## config.mk

```make
export PLATFORM = ihp-sg13g2
export DESIGN_NAME = noise_table_loader_flat
export DESIGN_NICKNAME = d
export VERILOG_FILES = /design/src/rtl/noise_table_loader_if.sv /design/src/rtl/noise_table_loader.sv /design/src/flat_wrapper.sv
export SDC_FILE = /design/constraint.sdc
export NUM_CORES = 1
export LEC_CHECK = 0
export BUFFER_PORTS_ARGS = -buffer_cell sg13g2_buf_2
export CAP_MARGIN = 20
export CELL_PAD_IN_SITES_DETAIL_PLACEMENT = 1
export CELL_PAD_IN_SITES_GLOBAL_PLACEMENT = 2
export CORE_UTILIZATION = 38
export DETAILED_ROUTE_END_ITERATION = 7
export PLACE_DENSITY_LB_ADDON = 0.2
export SETUP_SLACK_MARGIN = 0.1
export SYNTH_ARGS = -nofsm -noshare
export SYNTH_HDL_FRONTEND = slang
export SYNTH_SLANG_ARGS = --single-unit
```

## constraint.sdc

```tcl
create_clock -name clk -period 4.9 [get_ports clk]
set_input_delay 0.98 -clock clk [delete_from_list [all_inputs] [get_ports clk]]
set_output_delay 0.98 -clock clk [all_outputs]
set_load 0.05 [all_outputs]
```

## src/rtl/noise_table_loader_if.sv

```systemverilog
// Host word channel (valid/ready) and generator table-load channel used by noise_table_loader.
// master = host/generator side, slave = the loader.
interface noise_table_loader_if #(
    parameter int DATA_W = 64,
    parameter int LOC_W  = 8
);
    logic [DATA_W-1:0] wr_data;
    logic              wr_valid;
    logic              wr_ready;
    logic [DATA_W-1:0] mem_data;
    logic [LOC_W-1:0]  location;
    logic              load_mem;
    logic              done_wait;

    modport master (
        output wr_data,
        output wr_valid,
        output done_wait,
        input  wr_ready,
        input  mem_data,
        input  location,
        input  load_mem
    );

    modport slave (
        input  wr_data,
        input  wr_valid,
        input  done_wait,
        output wr_ready,
        output mem_data,
        output location,
        output load_mem
    );
endinterface

```

## src/rtl/noise_table_loader.sv

```systemverilog
// Writes a host word stream into the noise generator table, then waits for done_wait.
// Optional XOR checksum of written words: define NOISE_LOADER_CHECKSUM_EN.
module noise_table_loader #(
    parameter int DEPTH   = 128,
    parameter int DATA_W  = 64,
    parameter int LOC_W   = 8,
    parameter int TIMEOUT = 1024
) (
    input  logic                clk,
    input  logic                rst,
    input  logic                start,
    input  logic [LOC_W:0]      entry_count,
    input  logic                abort,
    noise_table_loader_if.slave bus,
    output logic                busy,
    output logic                cfg_done,
    output logic [1:0]          err
`ifdef NOISE_LOADER_CHECKSUM_EN
    ,
    output logic [DATA_W-1:0]   checksum
`endif
);

    localparam int              TO_W    = (TIMEOUT > 2) ? $clog2(TIMEOUT) : 1;
    localparam logic [LOC_W:0]  DEPTH_C = (LOC_W + 1)'(DEPTH);
    localparam logic [TO_W-1:0] TO_LAST = TO_W'(TIMEOUT - 1);

    typedef enum logic [1:0] {
        IDLE     = 2'd0,
        LOAD     = 2'd1,
        WAIT_RDY = 2'd2,
        DONE     = 2'd3
    } state_t;

    state_t            state_r;
    logic [LOC_W:0]    count_r;
    logic [LOC_W:0]    idx_r;
    logic [TO_W-1:0]   tcnt_r;
    logic              wr_ready_r;
    logic [DATA_W-1:0] mem_data_r;
    logic [LOC_W-1:0]  location_r;
    logic              load_mem_r;
    logic              busy_r;
    logic              cfg_done_r;
    logic [1:0]        err_r;

    logic              accept_s;
    logic              count_ok_s;
    logic              last_s;

`ifdef NOISE_LOADER_CHECKSUM_EN
    logic [DATA_W-1:0] checksum_r;

    function automatic logic [DATA_W-1:0] fold_word(input logic [DATA_W-1:0] acc,
                                                    input logic [DATA_W-1:0] word);
        return acc ^ word;
    endfunction

    assign checksum = checksum_r;
`endif

    assign accept_s   = bus.wr_valid & wr_ready_r;
    assign count_ok_s = (entry_count != {(LOC_W + 1){1'b0}}) && (entry_count <= DEPTH_C);
    assign last_s     = (idx_r == (count_r - (LOC_W + 1)'(1)));

    assign bus.wr_ready = wr_ready_r;
    assign bus.mem_data = mem_data_r;
    assign bus.location = location_r;
    assign bus.load_mem = load_mem_r;
    assign busy         = busy_r;
    assign cfg_done     = cfg_done_r;
    assign err          = err_r;

    // Session FSM with all outputs registered; abort outranks every other event in LOAD/WAIT_RDY.
    always_ff @(posedge clk or posedge rst) begin
        if (rst) begin
            state_r    <= IDLE;
            count_r    <= {(LOC_W + 1){1'b0}};
            idx_r      <= {(LOC_W + 1){1'b0}};
            tcnt_r     <= {TO_W{1'b0}};
            wr_ready_r <= 1'b0;
            mem_data_r <= {DATA_W{1'b0}};
            location_r <= {LOC_W{1'b0}};
            load_mem_r <= 1'b0;
            busy_r     <= 1'b0;
            cfg_done_r <= 1'b0;
            err_r      <= 2'b00;
`ifdef NOISE_LOADER_CHECKSUM_EN
            checksum_r <= {DATA_W{1'b0}};
`endif
        end else begin
            load_mem_r <= 1'b0;
            cfg_done_r <= 1'b0;
            case (state_r)
                IDLE: begin
                    wr_ready_r <= 1'b0;
                    if (start) begin
                        if (count_ok_s) begin
                            count_r    <= entry_count;
                            idx_r      <= {(LOC_W + 1){1'b0}};
                            err_r      <= 2'b00;
                            busy_r     <= 1'b1;
                            wr_ready_r <= 1'b1;
                            state_r    <= LOAD;
`ifdef NOISE_LOADER_CHECKSUM_EN
                            checksum_r <= {DATA_W{1'b0}};
`endif
                        end else begin
                            err_r <= 2'b01;
                        end
                    end
                end
                LOAD: begin
                    if (abort) begin
                        wr_ready_r <= 1'b0;
                        busy_r     <= 1'b0;
                        state_r    <= IDLE;
`ifdef NOISE_LOADER_CHECKSUM_EN
                        checksum_r <= {DATA_W{1'b0}};
`endif
                    end else if (accept_s) begin
                        load_mem_r <= 1'b1;
                        mem_data_r <= bus.wr_data;
                        location_r <= idx_r[LOC_W-1:0];
                        idx_r      <= idx_r + (LOC_W + 1)'(1);
`ifdef NOISE_LOADER_CHECKSUM_EN
                        checksum_r <= fold_word(checksum_r, bus.wr_data);
`endif
                        // Last word: stop accepting; its strobe lands in the first WAIT_RDY cycle.
                        if (last_s) begin
                            wr_ready_r <= 1'b0;
                            tcnt_r     <= {TO_W{1'b0}};
                            state_r    <= WAIT_RDY;
                        end
                    end
                end
                WAIT_RDY: begin
                    if (abort) begin
                        busy_r  <= 1'b0;
                        state_r <= IDLE;
`ifdef NOISE_LOADER_CHECKSUM_EN
                        checksum_r <= {DATA_W{1'b0}};
`endif
                    end else begin
                        tcnt_r <= tcnt_r + TO_W'(1);
                        // done_wait is not trusted during the final strobe cycle (tcnt_r == 0).
                        if ((tcnt_r != {TO_W{1'b0}}) && bus.done_wait) begin
                            cfg_done_r <= 1'b1;
                            busy_r     <= 1'b0;
                            state_r    <= DONE;
                        end else if (tcnt_r == TO_LAST) begin
                            err_r   <= {1'b1, err_r[0]};
                            busy_r  <= 1'b0;
                            state_r <= IDLE;
                        end
                    end
                end
                DONE: begin
                    state_r <= IDLE;
                end
                default: begin
                    wr_ready_r <= 1'b0;
                    busy_r     <= 1'b0;
                    state_r    <= IDLE;
                end
            endcase
        end
    end

endmodule

```

## src/flat_wrapper.sv

```systemverilog
// flat-port wrapper written by rule: the top's interface ports become plain ports
module noise_table_loader_flat 
#(
    parameter int DEPTH   = 128,
    parameter int DATA_W  = 64,
    parameter int LOC_W   = 8,
    parameter int TIMEOUT = 1024
)
  (clk, rst, start, entry_count, abort, busy, cfg_done, err, bus_wr_data, bus_wr_valid, bus_done_wait, bus_wr_ready, bus_mem_data, bus_location, bus_load_mem);
  noise_table_loader_if #(.DATA_W(DATA_W), .LOC_W(LOC_W)) bus_i ();
  input  logic clk;
  input  logic rst;
  input  logic start;
  input  logic [LOC_W:0] entry_count;
  input  logic abort;
  output logic busy;
  output logic cfg_done;
  output logic [1:0] err;
  input wire logic [$bits(bus_i.wr_data)-1:0] bus_wr_data;
  input wire logic [$bits(bus_i.wr_valid)-1:0] bus_wr_valid;
  input wire logic [$bits(bus_i.done_wait)-1:0] bus_done_wait;
  output wire logic [$bits(bus_i.wr_ready)-1:0] bus_wr_ready;
  output wire logic [$bits(bus_i.mem_data)-1:0] bus_mem_data;
  output wire logic [$bits(bus_i.location)-1:0] bus_location;
  output wire logic [$bits(bus_i.load_mem)-1:0] bus_load_mem;
  assign bus_i.wr_data = bus_wr_data;
  assign bus_i.wr_valid = bus_wr_valid;
  assign bus_i.done_wait = bus_done_wait;
  assign bus_wr_ready = bus_i.wr_ready;
  assign bus_mem_data = bus_i.mem_data;
  assign bus_location = bus_i.location;
  assign bus_load_mem = bus_i.load_mem;
  noise_table_loader #(.DEPTH(DEPTH), .DATA_W(DATA_W), .LOC_W(LOC_W), .TIMEOUT(TIMEOUT)) u_core (.clk(clk), .rst(rst), .start(start), .entry_count(entry_count), .abort(abort), .bus(bus_i), .busy(busy), .cfg_done(cfg_done), .err(err));
endmodule
```

==> Word-level counts from Yosys, hierarchy flattened <==
Cells that the tools add are included.
{ "totals": {"in_bits": 79, "n_memories": 0, "elab_cells": 98, "ff_bits": 108, "latch_bits": 0, "out_inout_bits": 78, "ram_bits": 0, "romBits": 0} }
{ "op_classes": {"mul": 0, "n_bitwise": 3, "shift": 0, "div_mod_pow": 0, "addsub": 3, "magnitude_cmp": 1, "n_reduce_logical": 18, "n_eq_ne": 17, "mux": 44} }
{ "op_table": {"columns": ["cell", "count"], "rows": [
  ["$mux W10", 4],
  ["$mux W9", 4],
  ["$reduce_and A5 Y1", 5],
  ["$mux W2", 12],
  ["$pmux W10 S2", 1],
  ["$mux W1", 18],
  ["$pmux W9 S2", 1],
  ["$reduce_and A3 Y1", 4],
  ["$add A10 B1 Y10 const B", 1],
  ["$eq A10 B10 Y1 const B", 1],
  ["$ne A2 B2 Y1 const B", 5],
  ["$reduce_bool A10 Y1", 1],
  ["$add A9 B1 Y9 const B", 1],
  ["$eq A9 B9 Y1", 1],
  ["$le A9 B8 Y1 const B", 1],
  ["$reduce_bool A9 Y1", 1],
  ["$sub A9 B1 Y9 const B", 1],
  ["$ne A2 B1 Y1 const B", 4],
  ["$pmux W2 S4", 1],
  ["$ne A3 B2 Y1 const B", 2],
  ["$reduce_bool A2 Y1", 3],
  ["$eq A2 B2 Y1 const B", 2],
  ["$ne A4 B2 Y1 const B", 1],
  ["$pmux W2 S2", 1],
  ["other kinds (8)", 10]
]} }

==> Depth between registers and ports, before layout <==
Gate-level depths: netlist (run 1).
{ "depth": {"ltp_word": 6, "mapped_depth": 8, "ltp_nobuf": 6} }

==> Worst setup path after synthesis (run 1) <==
OpenSTA, ideal clock, no wires.
{ "synth_path": {"kind": "input -> register", "from": "input port entry_count[3]", "to": "register u_core.count_r[0]", "setup_slack_ps": 2881, "path_buffers": 2, "stages": 6, "arrival_ps": 1897, "required_ps": 4778, "setup_time_ps": 122, "cell_sequence": "or4_1 > o21ai_1 > and4_1 > buf_1 > buf_1 > mux2_1"} }
{ "synth_via": {"elab_chain_cells": 3, "word_cells_on_any_way": 4, "classes_between": "order compare: 1; reduce/logical: 3"} }
{ "synth_rtl": {"columns": ["item", "line", "source"], "rows": [
  ["start: declaration", "flat_wrapper.sv:14", "input logic [LOC_W:0] entry_count;"],
  ["$le A9 B8 Y1 or $reduce_bool A9 Y1 (tied branches)", "noise_table_loader.sv:63", "assign count_ok_s = (entry_count != {(LOC_W + 1){1'b0}}) && (entry_count <= DEPTH_C);"],
  ["$logic_and A1 B1 Y1 *", "noise_table_loader.sv:63", null],
  ["$reduce_and A3 Y1 (no source line) *", null, null],
  ["end signal: assignment", "noise_table_loader.sv:78", "count_r <= {(LOC_W + 1){1'b0}};"],
  ["end signal: assignment", "noise_table_loader.sv:99", "count_r <= entry_count;"],
  ["end: declaration", "noise_table_loader.sv:36", "logic [LOC_W:0] count_r;"]
]} }
Mark *: on every way between the ends. The rest lies on a longest branch, timed or not.
A chain may end at the register's enable or synchronous reset.

==> Final worst setup path (run 1) <==
{ "layout_path": {"from": "input port abort", "to": "register u_core.mem_data_r[60] (netlist: u_core.bus.mem_data[60])"} }
{ "layout_via": {"elab_chain_cells": 2} }
{ "layout_rtl": {"columns": ["item", "line", "source"], "rows": [
  ["start: declaration", "flat_wrapper.sv:15", "input logic abort;"],
  ["$not A1 Y1 (no source line)", null, null],
  ["$reduce_and A3 Y1 (no source line)", null, null],
  ["end signal: assignment", "noise_table_loader.sv:82", "mem_data_r <= {DATA_W{1'b0}};"],
  ["end signal: assignment", "noise_table_loader.sv:123", "mem_data_r <= bus.wr_data;"],
  ["end: declaration", "noise_table_loader.sv:40", "logic [DATA_W-1:0] mem_data_r;"]
]} }
No other way between the ends.

==> impl_metrics.toml, run 1 <==
[synthesis]
syn_area_per_cell_um2 = 22.8
synth_top_area_cell = "dfrbpq_1"
synthDistinctLibCells = 30
synth_nets = 452
syn_inst = 373
synth-main-ff-cell = "dfrbpq_1"
yosysMostFrequentCell = "dfrbpq_1"
synth_common_cells = "dfrbpq_1, mux2_1, nor2_1"
yosys-top-cells-area = "dfrbpq_1, mux2_1, nor2_1"
ys.warnings.count = 1
synth.top_cell.area_share = 0.623
syn-cell-area_mm2 = 0.00849
ys_ff_latch = 108
synth-seq-area-share = 0.623

[setup_path]
r2r-end = "u_core.bus.mem_data[60]"
cp_data_required_time_ps = 5080
cp_slowest_cell = "nand4_1"
critPathKind = "in2reg"
critPathLaunchType = "primary input"
r2r_start = "u_core.state_r[1]"
rrSetupSlack_ps = 2900
slowest_delay_ps = 490
r2r_cells = 7
crit_start = "abort"
crit_chain = "buf_2 > nor2_1 > nand4_1 > buf_1 > buf_1 > buf_1 > buf_1 > mux2_1"
cp_common_cell = "buf_1"
critPathArrivalTime_ps = 2750
worstPathMaxFanout = 8
cp-end-kind = "flop"

[detailed_routing]
route.detailed.drc = 0
dr_wl_metal4_um = 26
ant_nets = 0
post_drt_wl_per_cell_um = 31.5
dr.pass1.iters = 4
highest_layer = "Metal4"
vias_per_cell = 5.88
routed-wl-metal3_mm = 8.55
wl_mm = 17.9
drt-initial-drc-count = 120
dr_total_vias = 3342
wl_metal2_mm = 9.33

[min_path]
hold_path.class = "reg2reg"
min_to = "u_core.err[0]"
min_from = "u_core.err[0]"
hold_depth = 2

[layout]
drive_gt1_frac = 0.310
diodes = 0
fin_area_mm2 = 0.0108
nFillCells = 1384
final_cells = 568
nets = 645
multi_input_area_mm2 = 0.00304
seq_area_mm2 = 0.00529
syn_to_final_growth_pct = 27.3

[clock_tree]
h-tree-depth = 4
cts_setup_buffers = 0
cts_tree = "done"
cts_resized = 0
cts-root-buf = "buf_8"
cts_buffers = 17
clk_latency_ps = 290
cts.path.max_buffers = 2
hold_buffers = 0
clk_pin_slew_ps = 30
clock_sinks = 108

[sta]
rsz0062_at_grt = "no"
timing.fmax_mhz = 388
min_period_ps = 2580
finalHoldViolations = 0
slew_violations = 0
layout_setup_ws_ps = 2320
fin_crit_sh = 0.526
fin_skew_ps = 3.60
setup_tns_ps = 0
max-slew-margin-rel = 0.788
drv_fanout = 1
worst_pin_slew_ps = 531
setup_viol = 0

[pwr]
irDropWorstVdd_mv = 2.31
pwr_density_cell_mw_per_mm2 = 226
p_comb_frac = 0.136
p_clk_frac = 0.303
switching_share = 0.204
pwr-share-seq = 0.561
p_int_mw = 1.94
p_sw_mw = 0.498
cellLeakagePower_nw = 722

[grt]
grt_max_degree = 17
track_usage = 0.0705
overflow = 0
grt_pass1_wl_mm = 27.1
grt_pass1_vias = 3756
antenna_found_initial = 0

[placed_design]
dp_cells = 547
dp_hpwl_mm = 14.6
io_buffers = 156
place_congestion = 0.500
dpl_cell_area_mm2 = 0.0100
dp_slack_ps = 1980

[die]
coreArea_mm2 = 0.0219
die_h_um = 184
ios = 157
taps = 0
die_area_mm2 = 0.0340
die_x_um = 184
rows = 39
start_util = 0.387

[run_status]
status = "finished, violations left"
violations = "max-fanout violations"

[job]
drv_cap = 0
## cell families after synthesis
group | after synthesis | share of synthesized area
compound gates | 29 | 0.0338
xor+xnor | 20 | 0.0342
mux | 79 | 0.169
simple gates | 112 | 0.121
buf+inv | 25 | 0.0192
flops | 108 | 0.623
## power by group through the flow
stage | Clock, mW | Combinational, mW | Sequential (mW)
3_5_place_dp | 0 | 0.335 | 1.38
2_1_floorplan | 0 | 0.104 | 1.49
6_report | 0.738 | 0.332 | 1.37
4_1_cts | 0.752 | 0.337 | 1.37
5_1_grt | 0.785 | 0.354 | 1.38
3_3_place_gp | 0 | 0.331 | 1.38
## cell usage in the layout (no fill, tap or decap), types with 2 or more instances in the layout
| master | n |
|---|---|
| and4_1 | 3 |
| nor4_1 | 6 |
| xnor2_1 | 8 |
| nand2_1 | 19 |
| dfrbpq_1 | 108 |
| o21ai_1 | 16 |
| or3_1 | 4 |
| nand3b_1 | 3 |
| nor3_1 | 10 |
| a221oi_1 | 3 |
| nor2_1 | 32 |
| a22oi_1 | 2 |
| nand2b_1 | 4 |
| nor2b_1 | 6 |
| or4_1 | 2 |
| and3_1 | 2 |
| buf_16 | 16 |
| and2_1 | 3 |
| xor2_1 | 12 |
| nand3_1 | 10 |
| buf_2 | 156 |
| a21oi_1 | 7 |
| mux2_1 | 79 |
| inv_1 | 15 |
| nand4_1 | 4 |
| buf_1 | 32 |
## per-stage QoR
step	total power [mW]	utilization	hold WS, ps
finish	2.44	0.493	290
global route	2.52	0.493	307
CTS	2.46	0.493	296
detailed placement	1.72	0.457	288
global placement	1.71	0.457	270
floorplan	1.60	-	265
## per-layer routing
metal   vias up  track usage
Metal3        6        0.120
Metal1     1789            -
Metal2     1547        0.166
Metal5        -            0
Metal4        0            0
## sequential cells by signal (all words and copies together), names as in the netlist
register and count:
u_core.bus.mem_data 64, u_core.tcnt_r 10, u_core.count_r 9, u_core.idx_r 9
u_core.bus.location 8, u_core.err 2, u_core.state_r 2, u_core.bus.load_mem 1
u_core.bus.wr_ready 1, u_core.busy 1, u_core.cfg_done 1
## how the worst max path moves through the flow
stage               cells past startpoint  slack [ps]                 endpoint
finish                                  8        2320  u_core.bus.mem_data[60]
global route                            8        2140  u_core.bus.mem_data[58]
CTS                                     8        2300  u_core.bus.mem_data[56]
detailed placement                      8        1980  u_core.bus.mem_data[56]
global placement                        8        2080  u_core.bus.mem_data[20]
floorplan                               1        1860      u_core.bus.load_mem
## worst max-delay path, delay by kind of cell
family                 cells  cell delay (ps)
muxes                      1              180
and+or+nand+nor            2              600
buffers and inverters      5              990
## cell type report
| class | count | share of cell area |
|---|---|---|
| Clock buffer | 17 | 0.0693 |
| Timing Repair Buffer | 188 | 0.152 |
| Sequential cell | 108 | 0.490 |
| Inverter | 11 | 0.00554 |
| Multi-Input combinational cell | 240 | 0.281 |
| Clock inverter | 4 | 0.00201 |
Power figures use the tool's default switching activity.
==> run 2, diff against run 1 <==
--- a/config.mk
+++ b/config.mk
@@ -9,7 +9,7 @@
 export CAP_MARGIN = 20
 export CELL_PAD_IN_SITES_DETAIL_PLACEMENT = 1
 export CELL_PAD_IN_SITES_GLOBAL_PLACEMENT = 2
-export CORE_UTILIZATION = 38
+export CORE_UTILIZATION = 32
 export DETAILED_ROUTE_END_ITERATION = 7
 export PLACE_DENSITY_LB_ADDON = 0.2
 export SETUP_SLACK_MARGIN = 0.1
==> constraint.sdc (replaced) <==
create_clock -name clk -period 2.2 [get_ports clk]
set_input_delay 0.44 -clock clk [delete_from_list [all_inputs] [get_ports clk]]
set_output_delay 0.44 -clock clk [all_outputs]
set_load 0.05 [all_outputs]
==> impl_metrics.toml, run 2 (synthesis gave the netlist of run 1 again) <==
[detailed_routing]
post_drt_wl_per_cell_um = 31.4
routed-wl-metal3_mm = 8.65
dr_total_vias = 3341
ant_nets = 0
drt-initial-drc-count = 104
wl_metal2_mm = 9.30
route.detailed.drc = 0
vias_per_cell = 5.83
dr_wl_metal4_um = 56
dr.pass1.iters = 4
wl_mm = 18.0

[die]
ios = 157
die_h_um = 198
rows = 42
die_area_mm2 = 0.0392
start_util = 0.330
coreArea_mm2 = 0.0258
taps = 0
die_x_um = 198

[layout]
nFillCells = 1694
drive_gt1_frac = 0.311
final_cell_mix = "buf_2, dfrbpq_1, mux2_1"
largest_reg_flops = 64
seq_area_mm2 = 0.00529
final_common_cell = "buf_2"
nets = 650
fin_area_mm2 = 0.0108
multi_input_area_mm2 = 0.00304
syn_to_final_growth_pct = 27.7
diodes = 0

[sta]
fin_crit_sh = 0.768
holdWs_ps = 282
setup_tns_ps = 0
setup_viol = 0
rsz0062_at_grt = "no"
min_period_ps = 1690
finalHoldViolations = 0
slew_violations = 0
max-slew-margin-rel = 0.837
timing.fmax_mhz = 592
drv_fanout = 1
fin_skew_ps = 5.30
layout_setup_ws_ps = 510
worst_pin_slew_ps = 409

[clock_tree]
cts_resized = 0
cts_tree = "done"
clk_pin_slew_ps = 30
clock_sinks = 108
clk_latency_ps = 300
hold_buffers = 0
cts_buffers = 17
cts_setup_buffers = 0
h-tree-depth = 4
cts.path.max_buffers = 2
cts-root-buf = "buf_8"

[min_path]
hold_path.class = "reg2reg"
min_to = "u_core.err[0]"
min_from = "u_core.err[0]"
hold_depth = 2

[grt]
track_usage = 0.0626
grt_pass1_wl_mm = 27.5
metal2_usage = 0.145
grt_pass1_vias = 3857
antenna_found_initial = 0
overflow = 0
top_usage_layer = "Metal2"
grt_max_degree = 17
gr-usage-metal4 = 0
globalRoutemetal3Util = 0.108

[placed_design]
place_congestion = 0.493
dp_slack_ps = 313
dp_hpwl_mm = 14.5
io_buffers = 156
dpl_cell_area_mm2 = 0.0101

[setup_path]
critPathKind = "reg2reg"
cp_data_required_time_ps = 2380
critPathLaunchType = "flop"
cp-end-kind = "flop"
r2r_cells = 7
rrSetupSlack_ps = 510
worstPathMaxFanout = 8
critPathArrivalTime_ps = 1870
r2r-end = "u_core.bus.mem_data[42]"
r2r_start = "u_core.state_r[1]"

[run_status]
status = "finished, violations left"
violations = "max-fanout violations"

[job]
drv_cap = 0

[pwr]
irDropWorstVdd_mv = 4.77
p_comb_frac = 0.136
switching_share = 0.206
cellLeakagePower_nw = 959
p_clk_frac = 0.304
p_sw_mw = 1.12
pwr_density_cell_mw_per_mm2 = 502
pwr-share-seq = 0.560
p_int_mw = 4.32
power_mw = 5.44
-- run 2: critical path, cell delays in order, from the launching register on --
cell	delay, ps
dfrbpq_1	210
buf_1	130
nor2_1	130
nand4_1	400
buf_1	230
buf_2	120
buf_1	180
mux2_1	180
-- run 2: layout make-up --
type                    count  share of cell area
multi-input cells         240               0.280
clock buffers              17              0.0691
inverters                  11             0.00569
repair buffers            193               0.155
clock inverters             4             0.00201
flip-flops and latches    108               0.488
-- run 2: routing by layer --
metal   share of wire  vias up
Metal1              -     1797
Metal3           0.48        6
Metal4         0.0031        0
Metal5              0        -
Metal2           0.52     1538
-- run 2: through the flow --
stage | instances | utilization
after floorplan | 373 | -
after global placement | 551 | 0.391
after detailed placement | 552 | 0.391
after CTS | 573 | 0.421
after global routing | 573 | 0.421
final | 573 | 0.421
-- run 2: how the worst max path moves through the flow --
stage          slack, ps              start                      end
5_1_grt              340  u_core.state_r[1]  u_core.bus.mem_data[27]
3_5_place_dp         310              abort  u_core.bus.mem_data[42]
6_report             510  u_core.state_r[1]  u_core.bus.mem_data[42]
4_1_cts              470  u_core.state_r[1]  u_core.bus.mem_data[27]
3_3_place_gp         350              abort          u_core.idx_r[3]
2_1_floorplan        610                rst      u_core.bus.load_mem
-- run 2: power groups by stage --
stage          clock, mW  sequential, mW  combinational (mW)
2_1_floorplan          0            3.32               0.233
3_3_place_gp           0            3.07               0.745
3_5_place_dp           0            3.07               0.748
4_1_cts             1.70            3.05               0.753
5_1_grt             1.77            3.07               0.795
6_report            1.66            3.05               0.741
==> run 3, diff against run 2 <==
--- a/config.mk
+++ b/config.mk
@@ -5,11 +5,12 @@
 export SDC_FILE = /design/constraint.sdc
 export NUM_CORES = 1
 export LEC_CHECK = 0
+export ABC_AREA = 1
 export BUFFER_PORTS_ARGS = -buffer_cell sg13g2_buf_2
 export CAP_MARGIN = 20
 export CELL_PAD_IN_SITES_DETAIL_PLACEMENT = 1
 export CELL_PAD_IN_SITES_GLOBAL_PLACEMENT = 2
-export CORE_UTILIZATION = 32
+export CORE_UTILIZATION = 35
 export DETAILED_ROUTE_END_ITERATION = 7
 export PLACE_DENSITY_LB_ADDON = 0.2
 export SETUP_SLACK_MARGIN = 0.1
==> constraint.sdc (replaced) <==
create_clock -name clk -period 1.8 [get_ports clk]
set_input_delay 0.36 -clock clk [delete_from_list [all_inputs] [get_ports clk]]
set_output_delay 0.36 -clock clk [all_outputs]
set_load 0.05 [all_outputs]
==> impl_metrics.toml, run 3 <==
[die]
die_x_um = 194
die_h_um = 194
die_area_mm2 = 0.0376
taps = 0
ios = 157
start_util = 0.360
rows = 41
coreArea_mm2 = 0.0245

[placed_design]
dp_hpwl_mm = 15.4
place_congestion = 0.503
dpl_cell_area_mm2 = 0.0104
io_buffers = 156

[layout]
final_common_cell = "buf_2"
final_cell_mix = "buf_2, dfrbpq_1, mux2_1"
fin_area_mm2 = 0.0113
utilization = 0.459
syn_to_final_growth_pct = 27.3
drive_gt1_frac = 0.362
diodes = 0
nets = 726
largest_reg_flops = 64

[setup_path]
r2r_cells = 9
cp-end-kind = "flop"
r2r-end = "u_core.bus.mem_data[55]"
critPathLaunchType = "flop"
slowest_delay_ps = 230
crit_chain = "inv_1 > nor2_2 > inv_2 > nor2_1 > inv_1 > nor2_1 > buf_4 > buf_1 > mux2_1"
r2r_start = "u_core.state_r[0]"
rrSetupSlack_ps = 310
worstPathMaxFanout = 8
cp_data_required_time_ps = 1990
cp_slowest_cell = "buf_1"
critPathKind = "reg2reg"
critPathArrivalTime_ps = 1680

[sta]
rsz0062_at_grt = "yes"
finalHoldViolations = 0
min_period_ps = 1490
holdWs_ps = 221
fin_skew_ps = 26.4
worst_pin_slew_ps = 275
timing.fmax_mhz = 670
drv_fanout = 1
setup_viol = 0
setup_tns_ps = 0
fin_crit_sh = 0.829
max-slew-margin-rel = 0.890
slew_violations = 0

[synthesis]
synth-seq-area-share = 0.598
synth_nets = 517
synth_common_cells = "dfrbpq_1, mux2_1, inv_1, nor2_1, nand2_1"
synth-main-ff-cell = "dfrbpq_1"
syn_area_per_cell_um2 = 20.2
ys.warnings.count = 1
synthDistinctLibCells = 26
ys_ff_latch = 108
synth_top_area_cell = "dfrbpq_1"
syn-cell-area_mm2 = 0.00885
yosysMostFrequentCell = "dfrbpq_1"
syn_inst = 438
synth.top_cell.area_share = 0.598
yosys-top-cells-area = "dfrbpq_1, mux2_1, nand2_2"

[pwr]
power_mw = 9.54
irDropWorstVdd_mv = 8.56
pwr_density_cell_mw_per_mm2 = 847
cellLeakagePower_nw = 845

[detailed_routing]
wl_metal2_mm = 9.89
dr.pass1.iters = 4
ant_nets = 0
post_drt_wl_per_cell_um = 29.1
dr_wl_metal4_um = 47
vias_per_cell = 5.47
wl_mm = 18.9
dr_total_vias = 3547
route.detailed.drc = 0
routed-wl-metal3_mm = 8.97
drt-initial-drc-count = 107

[min_path]
hold_depth = 3
min_to = "u_core.count_r[7]"
hold_path.class = "in2reg"
min_from = "entry_count[7]"

[grt]
antenna_found_initial = 0
overflow = 0
grt_pass1_wl_mm = 28.3
grt_pass1_vias = 4086
track_usage = 0.0668
grt_max_degree = 17

[clock_tree]
cts.path.max_buffers = 2
cts-root-buf = "buf_8"
clk_latency_ps = 310
clock_sinks = 108
cts_buffers = 17
cts_tree = "done"
h-tree-depth = 4
hold_buffers = 0
clk_pin_slew_ps = 30

[job]
drv_cap = 0

[run_status]
status = "finished, violations left"
violations = "max-fanout violations"
run 3: cell types whose count changed in the layout (fill, tap and decap cells not counted), sizes merged, moves of 10 or more:
cell	delta
xor2	-11
inv	+27
mux2	-12
a21oi	+11
nand2	+49
nand3	+10
nor2	+13
buf	+12
run 3: how the worst max path moves through the flow:
stage / slack [ps] / start / to / cells after the start
5_1_grt: 90 / u_core.count_r[1] / u_core.tcnt_r[0] / 13
4_1_cts: 200 / u_core.state_r[0] / u_core.idx_r[1] / 12
3_3_place_gp: 230 / entry_count[0] / u_core.count_r[1] / 9
2_1_floorplan: 290 / rst / u_core.bus.load_mem / 1
6_report: 310 / u_core.state_r[0] / u_core.bus.mem_data[55] / 9
3_5_place_dp: 170 / entry_count[0] / u_core.count_r[1] / 9
run 3: layout make-up:
class | instances | area (um^2)
fill | 1644 | 13300
sequential | 108 | 5290
multi-input combinational | 277 | 3140
timing repair buffer | 205 | 1830
clock buffer | 17 | 749
inverter | 38 | 216
clock inverter | 4 | 21.8
run 3: logic make-up (layout without fill, tap and decap cells):
kind of cell | after synthesis | count (layout) | share of synthesized area
buf+inv | 53 | 264 | 0.0464
xor+xnor | 7 | 7 | 0.0115
compound gates | 38 | 38 | 0.0400
simple gates | 165 | 165 | 0.167
mux | 67 | 67 | 0.137
flops | 108 | 108 | 0.598
run 3: critical path, delay by kind of cell, from the launching register on:
family,cells,cell delay (ps)
DFF,1,190
muxes,1,220
and+or+nand+nor,3,350
buffers and inverters,5,630
run 3: what timing repair did:
item	4_1_cts	5_1_grt
setup buffers	0	2
resized for setup	0	10
setup endpoints to repair	0	13
run 3: power breakdown:
part / internal, mW / switching, mW
clock: 1.34 / 0.688
combinational: 0.960 / 1.84
sequential: 4.41 / 0.302
run 3: metrics by stage:
step	worst slack, ps	cells
finish	307	649
global route	85.2	649
CTS	203	647
detailed placement	168	626
global placement	231	626
floorplan	287	438
run 3: metal layers:
metal | up-vias | track usage | part of all wire
Metal1 | 1958 | - | -
Metal2 | 1579 | 0.155 | 0.52
Metal3 | 10 | 0.116 | 0.47
Metal4 | 0 | 0 | 0.0025
Metal5 | - | 0 | 0
